==> config.mk <==
export PLATFORM = ihp-sg13g2
export DESIGN_NAME = pc_sequencer
export DESIGN_NICKNAME = d
export VERILOG_FILES = /design/src/rtl/mips_pkg.sv /design/src/rtl/ras_stack.sv /design/src/rtl/pc_sequencer.sv
export SDC_FILE = /design/constraint.sdc
export NUM_CORES = 1
export LEC_CHECK = 0
export BUFFER_PORTS_ARGS = -buffer_cell sg13g2_buf_2
export CORE_MARGIN = 20
export CORE_UTILIZATION = 45
export CTS_CLUSTER_DIAMETER = 40
export DETAILED_ROUTE_END_ITERATION = 10
export PLACE_DENSITY_LB_ADDON = 0.15
export SLEW_MARGIN = 20
export SYNTH_ARGS = -nofsm -noshare
export SYNTH_HDL_FRONTEND = slang
export SYNTH_HIERARCHICAL = 1
export SYNTH_SLANG_ARGS = --single-unit
==> constraint.sdc <==
create_clock -name clk -period 2.45 [get_ports clk]
set_input_delay 0.1225 -clock clk [delete_from_list [all_inputs] [get_ports clk]]
set_output_delay 0.1225 -clock clk [all_outputs]
set_load 0.1 [all_outputs]
==> src/rtl/mips_pkg.sv <==
// Shared MIPS datapath definitions: opcode/funct constants, next-PC select
// encoding and the pseudo-direct jump-target packing helper.
package mips_pkg;

    localparam logic [5:0] OP_RTYPE = 6'h00;
    localparam logic [5:0] OP_J     = 6'h02;
    localparam logic [5:0] OP_JAL   = 6'h03;
    localparam logic [5:0] OP_BEQ   = 6'h04;
    localparam logic [5:0] OP_BNE   = 6'h05;
    localparam logic [5:0] FUNCT_JR = 6'h08;

    localparam logic [4:0] RA_REG = 5'd31;

    // Widest address the packing helper supports; callers truncate.
    localparam int unsigned JT_MAX_W = 64;

    typedef enum logic [1:0] {
        SEL_SEQ,
        SEL_BR,
        SEL_JMP,
        SEL_JR
    } next_pc_sel_e;

    // Keeps pc bits above the word-aligned jump index and replaces the rest
    // with {index, 2'b00}. Index bits above jidx_w are discarded.
    function automatic logic [JT_MAX_W-1:0] jump_target(
        input logic [JT_MAX_W-1:0] pc_val,
        input logic [JT_MAX_W-1:0] idx,
        input int unsigned         jidx_w
    );
        logic [JT_MAX_W-1:0] mask;
        mask = (JT_MAX_W'(1) << (jidx_w + 2)) - JT_MAX_W'(1);
        return (pc_val & ~mask) | ((idx << 2) & mask);
    endfunction

endpackage

==> src/rtl/ras_stack.sv <==
// Circular return-address stack: push overwrites the oldest entry when full,
// pop on empty is ignored, top reads 0 when empty.
module ras_stack
    import mips_pkg::*;
#(
    parameter int unsigned ADDR_W    = 32,
    parameter int unsigned RAS_DEPTH = 4
) (
    input  logic              clk,
    input  logic              rst,
    input  logic              push,
    input  logic              pop,
    input  logic [ADDR_W-1:0] push_data,
    output logic [ADDR_W-1:0] top,
    output logic              empty,
    output logic              full,
    output logic              overflow
);

    localparam int unsigned PTR_W = $clog2(RAS_DEPTH);
    localparam int unsigned CNT_W = $clog2(RAS_DEPTH + 1);

    logic [ADDR_W-1:0] entry_reg [RAS_DEPTH];
    logic [PTR_W-1:0]  ptr_reg;
    logic [CNT_W-1:0]  count_reg;
    logic              overflow_reg;
    logic [PTR_W-1:0]  top_idx;

    assign empty   = (count_reg == '0);
    assign full    = (count_reg == CNT_W'(RAS_DEPTH));
    assign top_idx = ptr_reg - PTR_W'(1);
    assign top     = empty ? '0 : entry_reg[top_idx];
    assign overflow = overflow_reg;

    // ptr_reg is the next write slot; it wraps naturally since depth is 2^n.
    generate
        for (genvar gi = 0; gi < RAS_DEPTH; gi++) begin : g_entry
            always_ff @(posedge clk) begin
                if (rst) begin
                    entry_reg[gi] <= '0;
                end else if (push && ptr_reg == PTR_W'(gi)) begin
                    entry_reg[gi] <= push_data;
                end
            end
        end
    endgenerate

    always_ff @(posedge clk) begin
        if (rst) begin
            ptr_reg      <= '0;
            count_reg    <= '0;
            overflow_reg <= 1'b0;
        end else if (push) begin
            ptr_reg <= ptr_reg + PTR_W'(1);
            if (full) begin
                overflow_reg <= 1'b1;
            end else begin
                count_reg <= count_reg + CNT_W'(1);
            end
        end else if (pop && !empty) begin
            ptr_reg   <= ptr_reg - PTR_W'(1);
            count_reg <= count_reg - CNT_W'(1);
        end
    end

endmodule

==> src/rtl/pc_sequencer.sv <==
// Program-counter unit: owns the PC, computes seq/branch/jump/jr targets and
// tracks calls/returns in a return-address stack with mispredict checking.
module pc_sequencer
    import mips_pkg::*;
#(
    parameter int unsigned       ADDR_W    = 32,
    parameter int unsigned       JIDX_W    = 26,
    parameter int unsigned       IMM_W     = 16,
    parameter int unsigned       RAS_DEPTH = 4,
    parameter logic [ADDR_W-1:0] RESET_PC  = '0
) (
    input  logic              clk,
    input  logic              rst,
    input  logic              stall,
    input  logic [31:0]       instr,
    input  logic [ADDR_W-1:0] rs_data,
    input  logic              branch_taken,
    input  logic              jump_en,
    input  logic              jal_en,
    input  logic              jr_en,
    output logic [ADDR_W-1:0] pc,
    output logic [ADDR_W-1:0] pc_plus4,
    output logic [ADDR_W-1:0] ras_top,
    output logic              ras_empty,
    output logic              ras_full,
    output logic              ras_overflow,
    output logic              ras_mispredict
);

    logic [ADDR_W-1:0] pc_reg;
    logic [ADDR_W-1:0] pc_next;
    logic [ADDR_W-1:0] imm_ext;
    logic [ADDR_W-1:0] br_target;
    logic [ADDR_W-1:0] jmp_target;
    next_pc_sel_e      sel;
    logic              push;
    logic              pop_req;
    logic              mispredict_reg;
    logic              mispredict_next;
    logic              unused_instr;

    assign unused_instr = ^instr;

    assign pc        = pc_reg;
    assign pc_plus4  = pc_reg + ADDR_W'(4);
    assign imm_ext   = {{(ADDR_W - IMM_W){instr[IMM_W-1]}}, instr[IMM_W-1:0]};
    assign br_target = pc_plus4 + (imm_ext << 2);
    // Upper jump bits come from the current pc, not pc+4.
    assign jmp_target = ADDR_W'(jump_target(JT_MAX_W'(pc_reg), JT_MAX_W'(instr), JIDX_W));

    always_comb begin
        sel     = SEL_SEQ;
        pc_next = pc_plus4;
        if (jr_en) begin
            sel = SEL_JR;
        end else if (jal_en || jump_en) begin
            sel = SEL_JMP;
        end else if (branch_taken) begin
            sel = SEL_BR;
        end
        case (sel)
            SEL_JR:  pc_next = rs_data;
            SEL_JMP: pc_next = jmp_target;
            SEL_BR:  pc_next = br_target;
            default: pc_next = pc_plus4;
        endcase
    end

    // jr takes priority, so a jal alongside jr never pushes.
    assign push    = jal_en && !jr_en && !stall;
    assign pop_req = jr_en && (instr[25:21] == RA_REG) && !stall;
    assign mispredict_next = pop_req && (ras_empty || (rs_data != ras_top));

    always_ff @(posedge clk) begin
        if (rst) begin
            pc_reg         <= RESET_PC;
            mispredict_reg <= 1'b0;
        end else begin
            mispredict_reg <= mispredict_next;
            if (!stall) begin
                pc_reg <= pc_next;
            end
        end
    end

    assign ras_mispredict = mispredict_reg;

    ras_stack #(
        .ADDR_W    (ADDR_W),
        .RAS_DEPTH (RAS_DEPTH)
    ) u_ras (
        .clk       (clk),
        .rst       (rst),
        .push      (push),
        .pop       (pop_req),
        .push_data (pc_plus4),
        .top       (ras_top),
        .empty     (ras_empty),
        .full      (ras_full),
        .overflow  (ras_overflow)
    );

endmodule

-- Yosys cells after proc, flatten, opt, wreduce, memory -nomap -nowiden
Memory sizes are Yosys's and may differ from the RTL's.
Cells that the tools add are included.
Widths: inputs -> output; s select.
- add/sub/neg operators: 6
- equal/unequal tests: 10
- multiplexer cells: 28
- bitwise gates (word level): 5
- reductions and logical operators: 20
- operators with widths (operator ; count):
    $mux 32 ; 5
    $pmux 32 s3 ; 1
    $add 32x3->32 const B ; 1
    $add 32x32->32 ; 1
    $ne 32x32->1 ; 1
    $or 32x28->32 ; 1
    $mux 1 ; 15
    $logic_and 1x1->1 ; 10
    $mux 3 ; 3
    $eq 2x2->1 const B ; 4
    $mux 2 ; 4
    $eq 5x5->1 const B ; 1
    $eq 2x1->1 const B ; 2
    $or 1x1->1 ; 4
    $reduce_and 2->1 ; 2
    $add 3x1->3 const B ; 1
    $eq 3x3->1 const B ; 1
    $logic_not 1->1 ; 3
    $logic_not 3->1 ; 1
    $sub 3x1->3 const B ; 1
    $add 2x1->2 const B ; 1
    $logic_not 2->1 ; 1
    $logic_or 1x1->1 ; 2
    $ne 2x2->1 const B ; 1
    other kinds (2) ; 2
- register bits after elaboration: 39
- bits in writable memories: 128
- input bits: 71
- output and inout port bits: 100
- logic and storage cells: 75
- memories kept: 1
- memories (name ; words ; bits a word ; rd ports ; clocked after memory_dff ; write ports ; RTL line ; text):
    u_ras.entry_reg ; 4 ; 32 ; 1 ; 0 ; 4 ; ras_stack.sv:23 ; logic [ADDR_W-1:0] entry_reg [RAS_DEPTH];

-- Logic depth before layout (Yosys ltp)
Gate-level depths: netlist of the first run.
- word-level depth: 8
- gate-level depth with buffers: 16
- mapped depth without buffers: 12

-- Cells and area by module
Netlist of the first run, hierarchy kept.
- by module, submodules not included (module ; instances ; cells an instance ; area each (um2) ; sequential area each (um2)):
    ras_stack ; 1 ; 646 ; 13029.2 ; 6564.5
    pc_sequencer ; 1 ; 705 ; 8821.1 ; 1616.6

-- Least setup slack after synthesis of the first run
Ideal clock, no wire load.
- path kind: reg-to-reg
- start point: register pc_reg[5], in the netlist pc[5]
- end point: register pc_reg[22], in the netlist pc[22]
- data arrival time: 3.255 ns
- data required time: 2.310 ns
- setup slack: -0.945 ns
- stages on the path, launching flop included: 16
- buffers on the path: 4
- clock period less this slack: 3.395 ns
- cells stage by stage: dfrbpq_1 > buf_8 > and4_1 > buf_8 > buf_16 > nand4_1 > nor3_2 > xnor2_1 > nand2_2 > o21ai_1 > and2_1 > a21o_1 > buf_2 > xnor2_1 > mux2_1 > a221oi_1
- longest elaborated chain between the ends: 3
- RTL lines (element ; RTL line ; text):
    start, declared ; pc_sequencer.sv:30 ; logic [ADDR_W-1:0] pc_reg;
    start signal, assigned ; pc_sequencer.sv:81 ; pc_reg <= pc_next;
    $add 32x3->32 ; pc_sequencer.sv:45 ; assign pc_plus4 = pc_reg + ADDR_W'(4);
    net pc_plus4[17] ; pc_sequencer.sv:22 ; output logic [ADDR_W-1:0] pc_plus4,
    $add 32x32->32 ; pc_sequencer.sv:47 ; assign br_target = pc_plus4 + (imm_ext << 2);
    $pmux 32 s3 ; pc_sequencer.sv:61 ; case (sel)
The timed path passes the listed nets, and every way through them passes these cells.
A chain may end at the register's enable or synchronous reset.

-- Worst setup path in the final report of the first run
- start point: register pc_reg[5], in the netlist pc[5]
- end point: output pc_plus4[31]
- longest elaborated chain between the ends: 1
- RTL lines (element ; RTL line):
    $add 32x3->32 ; pc_sequencer.sv:45
    end, declared ; pc_sequencer.sv:22
Every way passes these cells.

==> results of run 1 <==
## what timing repair did
| action | in CTS | in global routing |
|---|---|---|
| hold buffers | 3 | 0 |
| endpoints found under the hold margin | 3 | 0 |
| setup buffers | 1 | 18 |
| resized for setup | 3 | 19 |
| setup endpoints to repair | 3 | 28 |
| pin swaps | 1 | 17 |
## per-stage QoR
stage                     std cells  cell area (µm²)  TNS (ns)  setup WS (ns)
after CTS                      1801            26060  -0.01726       -0.01726
after detailed placement       1739            24430         0        0.06312
final                          1819            26300         0        0.08746
after global placement         1739            24430         0        0.09768
after global routing           1819            26300   -0.1456       -0.05771
after floorplan                1516            23100    -14.11        -0.7624
## worst max-delay path: stages (launching register included)
cell and delay [ns]:
sg13g2_dfrbpq_2 0.19, sg13g2_and4_2 0.24, sg13g2_buf_8 0.11, sg13g2_nand4_1 0.10, sg13g2_buf_2 0.11, sg13g2_nor4_2 0.16, sg13g2_buf_8 0.12, sg13g2_nand4_1 0.16
sg13g2_nor2_2 0.09, sg13g2_buf_1 0.10, sg13g2_nand2_1 0.07, sg13g2_xnor2_1 0.19, sg13g2_buf_8 0.13, sg13g2_buf_16 0.08
## Yosys cell counts, types with 34 or more instances
cell / number
sg13g2_nand2_2: 85
sg13g2_buf_1: 47
sg13g2_a221oi_1: 58
sg13g2_nor2b_1: 34
sg13g2_nand2_1: 173
sg13g2_dfrbpq_1: 167
sg13g2_inv_1: 53
sg13g2_a21oi_1: 49
sg13g2_and2_1: 48
sg13g2_o21ai_1: 137
sg13g2_nand3_1: 46
sg13g2_mux2_1: 47
sg13g2_xnor2_1: 54
sg13g2_nor2_1: 41
sg13g2_xor2_1: 39
## power groups by stage
| stage | clock, mW | combinational, mW | sequential [mW] |
|---|---|---|---|
| floorplan | 0 | 0.681 | 3.94 |
| global placement | 0 | 1.08 | 3.83 |
| detailed placement | 0 | 1.09 | 3.84 |
| CTS | 2.94 | 1.09 | 3.80 |
| global route | 3.06 | 1.20 | 3.81 |
| finish | 2.92 | 1.12 | 3.80 |
## worst min-delay path by stage
stage	start	end	slack (ns)
4_1_cts	rs_data[4]	pc[4]	0.02
5_1_grt	rs_data[4]	pc[4]	0.02
3_5_place_dp	u_ras/entry_reg[2][2]	u_ras/entry_reg[2][2]	0.28
2_1_floorplan	rs_data[0]	pc[0]	0.25
6_report	rs_data[4]	pc[4]	0.04
3_3_place_gp	u_ras/overflow	u_ras/overflow	0.28
## cell families after synthesis
logic type,after synthesis
xor gates and xnor gates,93
muxes,80
and+or+nand+nor,556
DFF,167
AOI/OAI and AO/OA,273
buffers and inverters,180
other,2
## cell type report
cell class | count | area (µm²) | share of cell area [%]
tie | 167 | 1212 | 4.609
sequential | 167 | 8201 | 31.19
multi-input combinational | 1002 | 11510 | 43.77
clock inverter | 7 | 38.10 | 0.1449
inverter | 56 | 313.9 | 1.194
timing repair buffer | 369 | 3502 | 13.32
clock buffer | 51 | 1519 | 5.775
## layer usage
layer   vias to the layer above  global-route usage [%]  routed length [µm]
Metal1                     5627                       -                   -
Metal2                     5038                   24.06               26220
Metal3                      284                   17.42               25380
Metal4                        2                  0.3812                2100
Metal5                        -                       0                  14
==> flow_results.xml, run 1 <==
<?xml version="1.0" encoding="UTF-8"?>
<metrics>
  <group name="clock_tree">
    <metric name="cts.clk_slew.worst_paths" unit="ns">0.03</metric>
    <metric name="cts.sinks" unit="">167</metric>
    <metric name="clk_root_buffer_cell" unit="">sg13g2_buf_8</metric>
    <metric name="clk_path_buf_depth" unit="">3</metric>
    <metric name="cts_buffers" unit="">49</metric>
    <metric name="cts-htree-levels" unit="">5</metric>
    <metric name="clkLatencyLatePin" unit="ns">0.38</metric>
    <metric name="tritoncts" unit="">built</metric>
  </group>
  <group name="global_route">
    <metric name="global_route.usage.total" unit="%">10.30</metric>
    <metric name="maximum_number_of_pins_on_one_net_before_global_route_repair" unit="">17</metric>
    <metric name="grt_antenna_before_repair" unit="">0</metric>
    <metric name="grt_pass1_wl" unit="µm">80530</metric>
    <metric name="grt_overflow" unit="">0</metric>
    <metric name="grt_pass1_vias" unit="">11080</metric>
  </group>
  <group name="route">
    <metric name="postRouteWirelength" unit="µm">53720</metric>
    <metric name="post_drt_wl_per_cell" unit="µm">29.53</metric>
    <metric name="postRouteAntennaNets" unit="">0</metric>
    <metric name="post-route-drc-count" unit="">0</metric>
    <metric name="route.detailed.vias_per_inst" unit="">6.020</metric>
    <metric name="routed-via-count" unit="">10950</metric>
    <metric name="first_drt_pass_iteration_count" unit="">5</metric>
    <metric name="initialDrtViolationCount" unit="">834</metric>
  </group>
  <group name="finish">
    <metric name="final_core_util" unit="%">55.52</metric>
    <metric name="highest_count_cells_in_the_layout_ignoring_fill_and_taps" unit="">sg13g2_buf_2, sg13g2_nand2_1, sg13g2_tiehi</metric>
    <metric name="fillerInstances" unit="">2683</metric>
    <metric name="drive_above_1_share" unit="%">21.17</metric>
    <metric name="area_delta_synth_final" unit="%">20.34</metric>
    <metric name="insertedDiodeCount" unit="">0</metric>
    <metric name="largest_register_ffs" unit="">128</metric>
    <metric name="fin_nets" unit="">1883</metric>
    <metric name="mostFrequentLayoutCell" unit="">sg13g2_buf_2</metric>
  </group>
  <group name="worst_hold_path">
    <metric name="min_path_cells" unit="">3</metric>
    <metric name="hp-class" unit="">in -&gt; reg</metric>
  </group>
  <group name="critical_path">
    <metric name="worstReg2RegEnd" unit="">pc[17]</metric>
    <metric name="r2r-start" unit="">pc[5]</metric>
    <metric name="critPathKind" unit="">reg -&gt; out</metric>
    <metric name="rr_worst_depth" unit="">15</metric>
    <metric name="setup.worst_path.start_class" unit="">flop</metric>
    <metric name="endpoint_kind" unit="">primary output</metric>
    <metric name="crit_path_max_fanout" unit="">6</metric>
    <metric name="regToRegSetupSlack" unit="ns">0.09</metric>
    <metric name="data_arrival_time_at_the_worst_slack_endpoint" unit="ns">2.24</metric>
    <metric name="crit_start" unit="">pc[5]</metric>
    <metric name="endpoint" unit="">pc_plus4[31]</metric>
    <metric name="required" unit="ns">2.33</metric>
  </group>
  <group name="sta">
    <metric name="final_period_util" unit="%">96.43</metric>
    <metric name="slew_headroom" unit="%">81.19</metric>
    <metric name="unrepaired_setup_endpoints_after_global_routing" unit="">yes</metric>
    <metric name="final_hold_viol_count" unit="">0</metric>
    <metric name="fin_skew" unit="ns">0.01000</metric>
    <metric name="report.final.slew_viol_count" unit="">0</metric>
    <metric name="max_clock_freq" unit="MHz">423.3</metric>
    <metric name="finalCriticalPeriod" unit="ns">2.363</metric>
    <metric name="whs" unit="ns">0.04065</metric>
    <metric name="tightest_slew" unit="ns">0.4715</metric>
    <metric name="fanout_violations" unit="">1</metric>
    <metric name="finalSetupViolCount" unit="">0</metric>
  </group>
  <group name="power_and_ir_drop">
    <metric name="vdd.ir_drop.worst" unit="mV">5.392</metric>
    <metric name="swShare" unit="%">22.38</metric>
    <metric name="power.share.clock" unit="%">37.2</metric>
    <metric name="part_of_the_total_power_dissipated_in_combinational_logic" unit="%">14.3</metric>
    <metric name="cellPowerDensity" unit="mW/mm²">298.1</metric>
    <metric name="power.switching" unit="mW">1.754</metric>
    <metric name="total_power" unit="mW">7.839</metric>
    <metric name="leakagePower" unit="nW">1454</metric>
    <metric name="p_int" unit="mW">6.083</metric>
    <metric name="seqPwrFrac" unit="%">48.5</metric>
  </group>
  <group name="die">
    <metric name="placeableCoreArea" unit="mm²">0.04737</metric>
    <metric name="floorplan.initialDensity" unit="%">46.13</metric>
    <metric name="die_x" unit="µm">260.4</metric>
    <metric name="die_area" unit="mm²">0.06778</metric>
    <metric name="die_h" unit="µm">260.4</metric>
    <metric name="placement_rows" unit="">57</metric>
    <metric name="floorplan.io_pins" unit="">171</metric>
    <metric name="nWellTaps" unit="">0</metric>
  </group>
  <group name="yosys">
    <metric name="cells_after_synthesis" unit="">1351</metric>
    <metric name="synth-seq-area-share" unit="%">37.44</metric>
    <metric name="synth_seq_cells" unit="">167</metric>
    <metric name="synthDistinctLibCells" unit="">43</metric>
    <metric name="yosysTopAreaCell" unit="">sg13g2_dfrbpq_1</metric>
    <metric name="synth.mux.area_fraction" unit="%">9.574</metric>
    <metric name="yosys.area_share.simple" unit="%">23.48</metric>
    <metric name="synth_area_leaders" unit="">sg13g2_dfrbpq_1, sg13g2_nand2_1, sg13g2_o21ai_1</metric>
    <metric name="synth_xor_area_share" unit="%">6.178</metric>
    <metric name="synthesis.area_per_instance" unit="µm²">16.17</metric>
    <metric name="ys_warn_count" unit="">4</metric>
    <metric name="dominantRegCellSynth" unit="">sg13g2_dfrbpq_1</metric>
    <metric name="post-synth-top-area-fraction" unit="%">37.44</metric>
    <metric name="dominant_combinational_cell_family_by_area_after_synthesis" unit="">simple AND/OR/NAND/NOR gates</metric>
    <metric name="synth_compound_area_share" unit="%">13.13</metric>
    <metric name="synth.cell_area" unit="mm²">0.02185</metric>
  </group>
  <group name="flow_run">
    <metric name="cap_violations" unit="">0</metric>
  </group>
  <group name="status">
    <metric name="status" unit="">complete, but fails checks</metric>
    <metric name="violations" unit="">max-fanout violations</metric>
  </group>
  <group name="placed_design">
    <metric name="port-buffer-count" unit="">164</metric>
    <metric name="dp.final_hpwl" unit="µm">44000</metric>
    <metric name="finalWeightedCongestion" unit="">0.5786</metric>
  </group>
</metrics>
No activity file was read; power rests on OpenSTA's default activity.
==> run 2, diff against run 1 <==
--- a/config.mk
+++ b/config.mk
@@ -6,7 +6,7 @@
 export NUM_CORES = 1
 export LEC_CHECK = 0
 export BUFFER_PORTS_ARGS = -buffer_cell sg13g2_buf_2
-export CORE_MARGIN = 20
+export CORE_MARGIN = 35
 export CORE_UTILIZATION = 45
 export CTS_CLUSTER_DIAMETER = 40
 export DETAILED_ROUTE_END_ITERATION = 10
==> constraint.sdc (replaced) <==
create_clock -name clk -period 2.56 [get_ports clk]
set_input_delay 0.128 -clock clk [delete_from_list [all_inputs] [get_ports clk]]
set_output_delay 0.128 -clock clk [all_outputs]
set_load 0.1 [all_outputs]
==> run 2 against run 1 <==
Compared with the run above:
- clock-buffer cell count fell by 1
- global-route usage decreased by 1.8 points
- first-iteration DRC count is 30% lower
- via count barely moved
- critical endpoint is now pc[23]
- worst hold slack got worse by 0.0099 ns
- design area shrank 1.7%
- largest cell class unchanged
- the flow still finishes with violations (max-fanout violations)
- non-clock buffer count down 15
- clock power down 5%
==> flow_results.xml, run 2 (synthesized netlist as in run 1, its figures left out) <==
<?xml version="1.0" encoding="UTF-8"?>
<metrics>
  <group name="sta">
    <metric name="tightest_slew" unit="ns">0.4810</metric>
    <metric name="finalSetupViolCount" unit="">0</metric>
    <metric name="max_clock_freq" unit="MHz">409.0</metric>
    <metric name="final_period_util" unit="%">95.50</metric>
    <metric name="finalCriticalPeriod" unit="ns">2.445</metric>
    <metric name="fanout_violations" unit="">1</metric>
    <metric name="smallest_setup_slack_after_layout" unit="ns">0.1151</metric>
    <metric name="whs" unit="ns">0.03075</metric>
    <metric name="setup_total_negative_slack" unit="ns">0</metric>
    <metric name="fin_skew" unit="ns">0.007384</metric>
    <metric name="slew_headroom" unit="%">80.82</metric>
    <metric name="report.final.slew_viol_count" unit="">0</metric>
    <metric name="final_hold_viol_count" unit="">0</metric>
  </group>
  <group name="clock_tree">
    <metric name="cts.sinks" unit="">167</metric>
    <metric name="tritoncts" unit="">built</metric>
    <metric name="clk_path_buf_depth" unit="">3</metric>
    <metric name="cts.clk_slew.worst_paths" unit="ns">0.03</metric>
    <metric name="cts_buffers" unit="">49</metric>
    <metric name="cts-htree-levels" unit="">5</metric>
    <metric name="clkLatencyLatePin" unit="ns">0.37</metric>
    <metric name="clk_root_buffer_cell" unit="">sg13g2_buf_8</metric>
  </group>
  <group name="finish">
    <metric name="fillerInstances" unit="">2698</metric>
    <metric name="stdcell_count" unit="">1803</metric>
    <metric name="area_delta_synth_final" unit="%">18.33</metric>
    <metric name="final_core_util" unit="%">54.59</metric>
    <metric name="highest_count_cells_in_the_layout_ignoring_fill_and_taps" unit="">sg13g2_buf_2, sg13g2_nand2_1, sg13g2_tiehi</metric>
    <metric name="fin_nets" unit="">1868</metric>
    <metric name="largest_register_ffs" unit="">128</metric>
    <metric name="insertedDiodeCount" unit="">0</metric>
    <metric name="mostFrequentLayoutCell" unit="">sg13g2_buf_2</metric>
    <metric name="finalInstanceArea" unit="mm²">0.02586</metric>
    <metric name="drive_above_1_share" unit="%">20.13</metric>
  </group>
  <group name="critical_path">
    <metric name="critical_path.slowest_cell" unit="">sg13g2_and4_1</metric>
    <metric name="crit_path_max_fanout" unit="">6</metric>
    <metric name="data_arrival_time_at_the_worst_slack_endpoint" unit="ns">2.68</metric>
    <metric name="critical-path-max-stage-delay" unit="ns">0.26</metric>
    <metric name="endpoint_kind" unit="">flop</metric>
    <metric name="required" unit="ns">2.79</metric>
    <metric name="setup.worst_path.start_class" unit="">flop</metric>
    <metric name="critPathKind" unit="">reg -&gt; reg</metric>
    <metric name="series_of_cell_instances_along_the_critical_path" unit="">and4_1 &gt; buf_1 &gt; and4_1 &gt; a21oi_1 &gt; nor4_2 &gt; a221oi_1 &gt; and3_1 &gt; or3_1 &gt; nor4_2 &gt; o21ai_1 &gt; a21o_1 &gt; a221oi_1</metric>
  </group>
  <group name="global_route">
    <metric name="global_route.usage.total" unit="%">8.514</metric>
    <metric name="grt_pass1_wl" unit="µm">82480</metric>
    <metric name="grt_overflow" unit="">0</metric>
    <metric name="maximum_number_of_pins_on_one_net_before_global_route_repair" unit="">17</metric>
    <metric name="grt_antenna_before_repair" unit="">0</metric>
    <metric name="grt_pass1_vias" unit="">11080</metric>
  </group>
  <group name="route">
    <metric name="post-route-drc-count" unit="">0</metric>
    <metric name="route.detailed.vias_per_inst" unit="">6.068</metric>
    <metric name="initialDrtViolationCount" unit="">583</metric>
    <metric name="first_drt_pass_iteration_count" unit="">5</metric>
    <metric name="post_drt_wl_per_cell" unit="µm">31.31</metric>
    <metric name="routed-via-count" unit="">10940</metric>
    <metric name="postRouteWirelength" unit="µm">56460</metric>
    <metric name="postRouteAntennaNets" unit="">0</metric>
  </group>
  <group name="die">
    <metric name="die_h" unit="µm">290.4</metric>
    <metric name="placeableCoreArea" unit="mm²">0.04737</metric>
    <metric name="floorplan.io_pins" unit="">171</metric>
    <metric name="die_x" unit="µm">290.4</metric>
    <metric name="floorplan.initialDensity" unit="%">46.13</metric>
    <metric name="die_area" unit="mm²">0.08431</metric>
    <metric name="placement_rows" unit="">57</metric>
    <metric name="nWellTaps" unit="">0</metric>
  </group>
  <group name="status">
    <metric name="violations" unit="">max-fanout violations</metric>
    <metric name="status" unit="">complete, but fails checks</metric>
  </group>
  <group name="placed_design">
    <metric name="placement.cell_area" unit="mm²">0.02408</metric>
    <metric name="port-buffer-count" unit="">164</metric>
    <metric name="placement.setup.worst_slack" unit="ns">0.004684</metric>
    <metric name="dpl.cell_count" unit="">1726</metric>
    <metric name="dp.final_hpwl" unit="µm">46590</metric>
    <metric name="finalWeightedCongestion" unit="">0.5534</metric>
  </group>
  <group name="power_and_ir_drop">
    <metric name="cellPowerDensity" unit="mW/mm²">288.2</metric>
    <metric name="leakagePower" unit="nW">1475</metric>
    <metric name="vdd.ir_drop.worst" unit="mV">5.067</metric>
    <metric name="total_power" unit="mW">7.451</metric>
  </group>
  <group name="worst_hold_path">
    <metric name="hp-class" unit="">in -&gt; reg</metric>
  </group>
  <group name="flow_run">
    <metric name="cap_violations" unit="">0</metric>
  </group>
</metrics>
run 2: area by class of cell:
cell class                      instances  area (µm²)  share of cell area (%)
Timing Repair Buffer                  354        3103                   12.00
Clock inverter                          7       38.10                  0.1474
Multi-Input combinational cell       1002       11480                   44.39
Tie cell                              167        1212                   4.688
Clock buffer                           50        1511                   5.846
Inverter                               56       313.9                   1.214
Sequential cell                       167        8201                   31.72
run 2: where the power goes:
group | internal (mW) | total, mW | switching, mW
clock network | 1.87 | 2.78 | 0.911
registers | 3.60 | 3.64 | 0.0433
logic | 0.325 | 1.03 | 0.706
run 2: final timing paths:
kind,startpoint,to,slack (ns),cells past startpoint
hold / removal,rs_data[1],pc[1],0.03,3
setup / recovery,pc[5],pc[23],0.12,12
hold reg to reg,u_ras/overflow,u_ras/overflow,0.29,2
setup reg to reg,pc[5],pc[23],0.12,12
run 2: worst max-delay path: cells and delay by family, from the launching register on:
kind                   cells  cell delay, ns
flip-flops                 1            0.22
AO/OA/AOI/OAI              5            0.59
AND/OR/NAND/NOR            6            1.34
buffers and inverters      1            0.15
run 2: routing by layer:
layer   wire length, µm  GRT usage [%]
Metal2            27890          19.43
Metal3            26720          14.82
Metal4             1822         0.2291
Metal5               23              0
run 2: repair_timing:
item,in CTS,in global routing
cloned,0,0
pin swaps,1,9
resized for setup,2,7
hold buffers,2,0
endpoints found under the setup margin,6,27
setup buffers,1,17
hold endpoints to repair,4,0
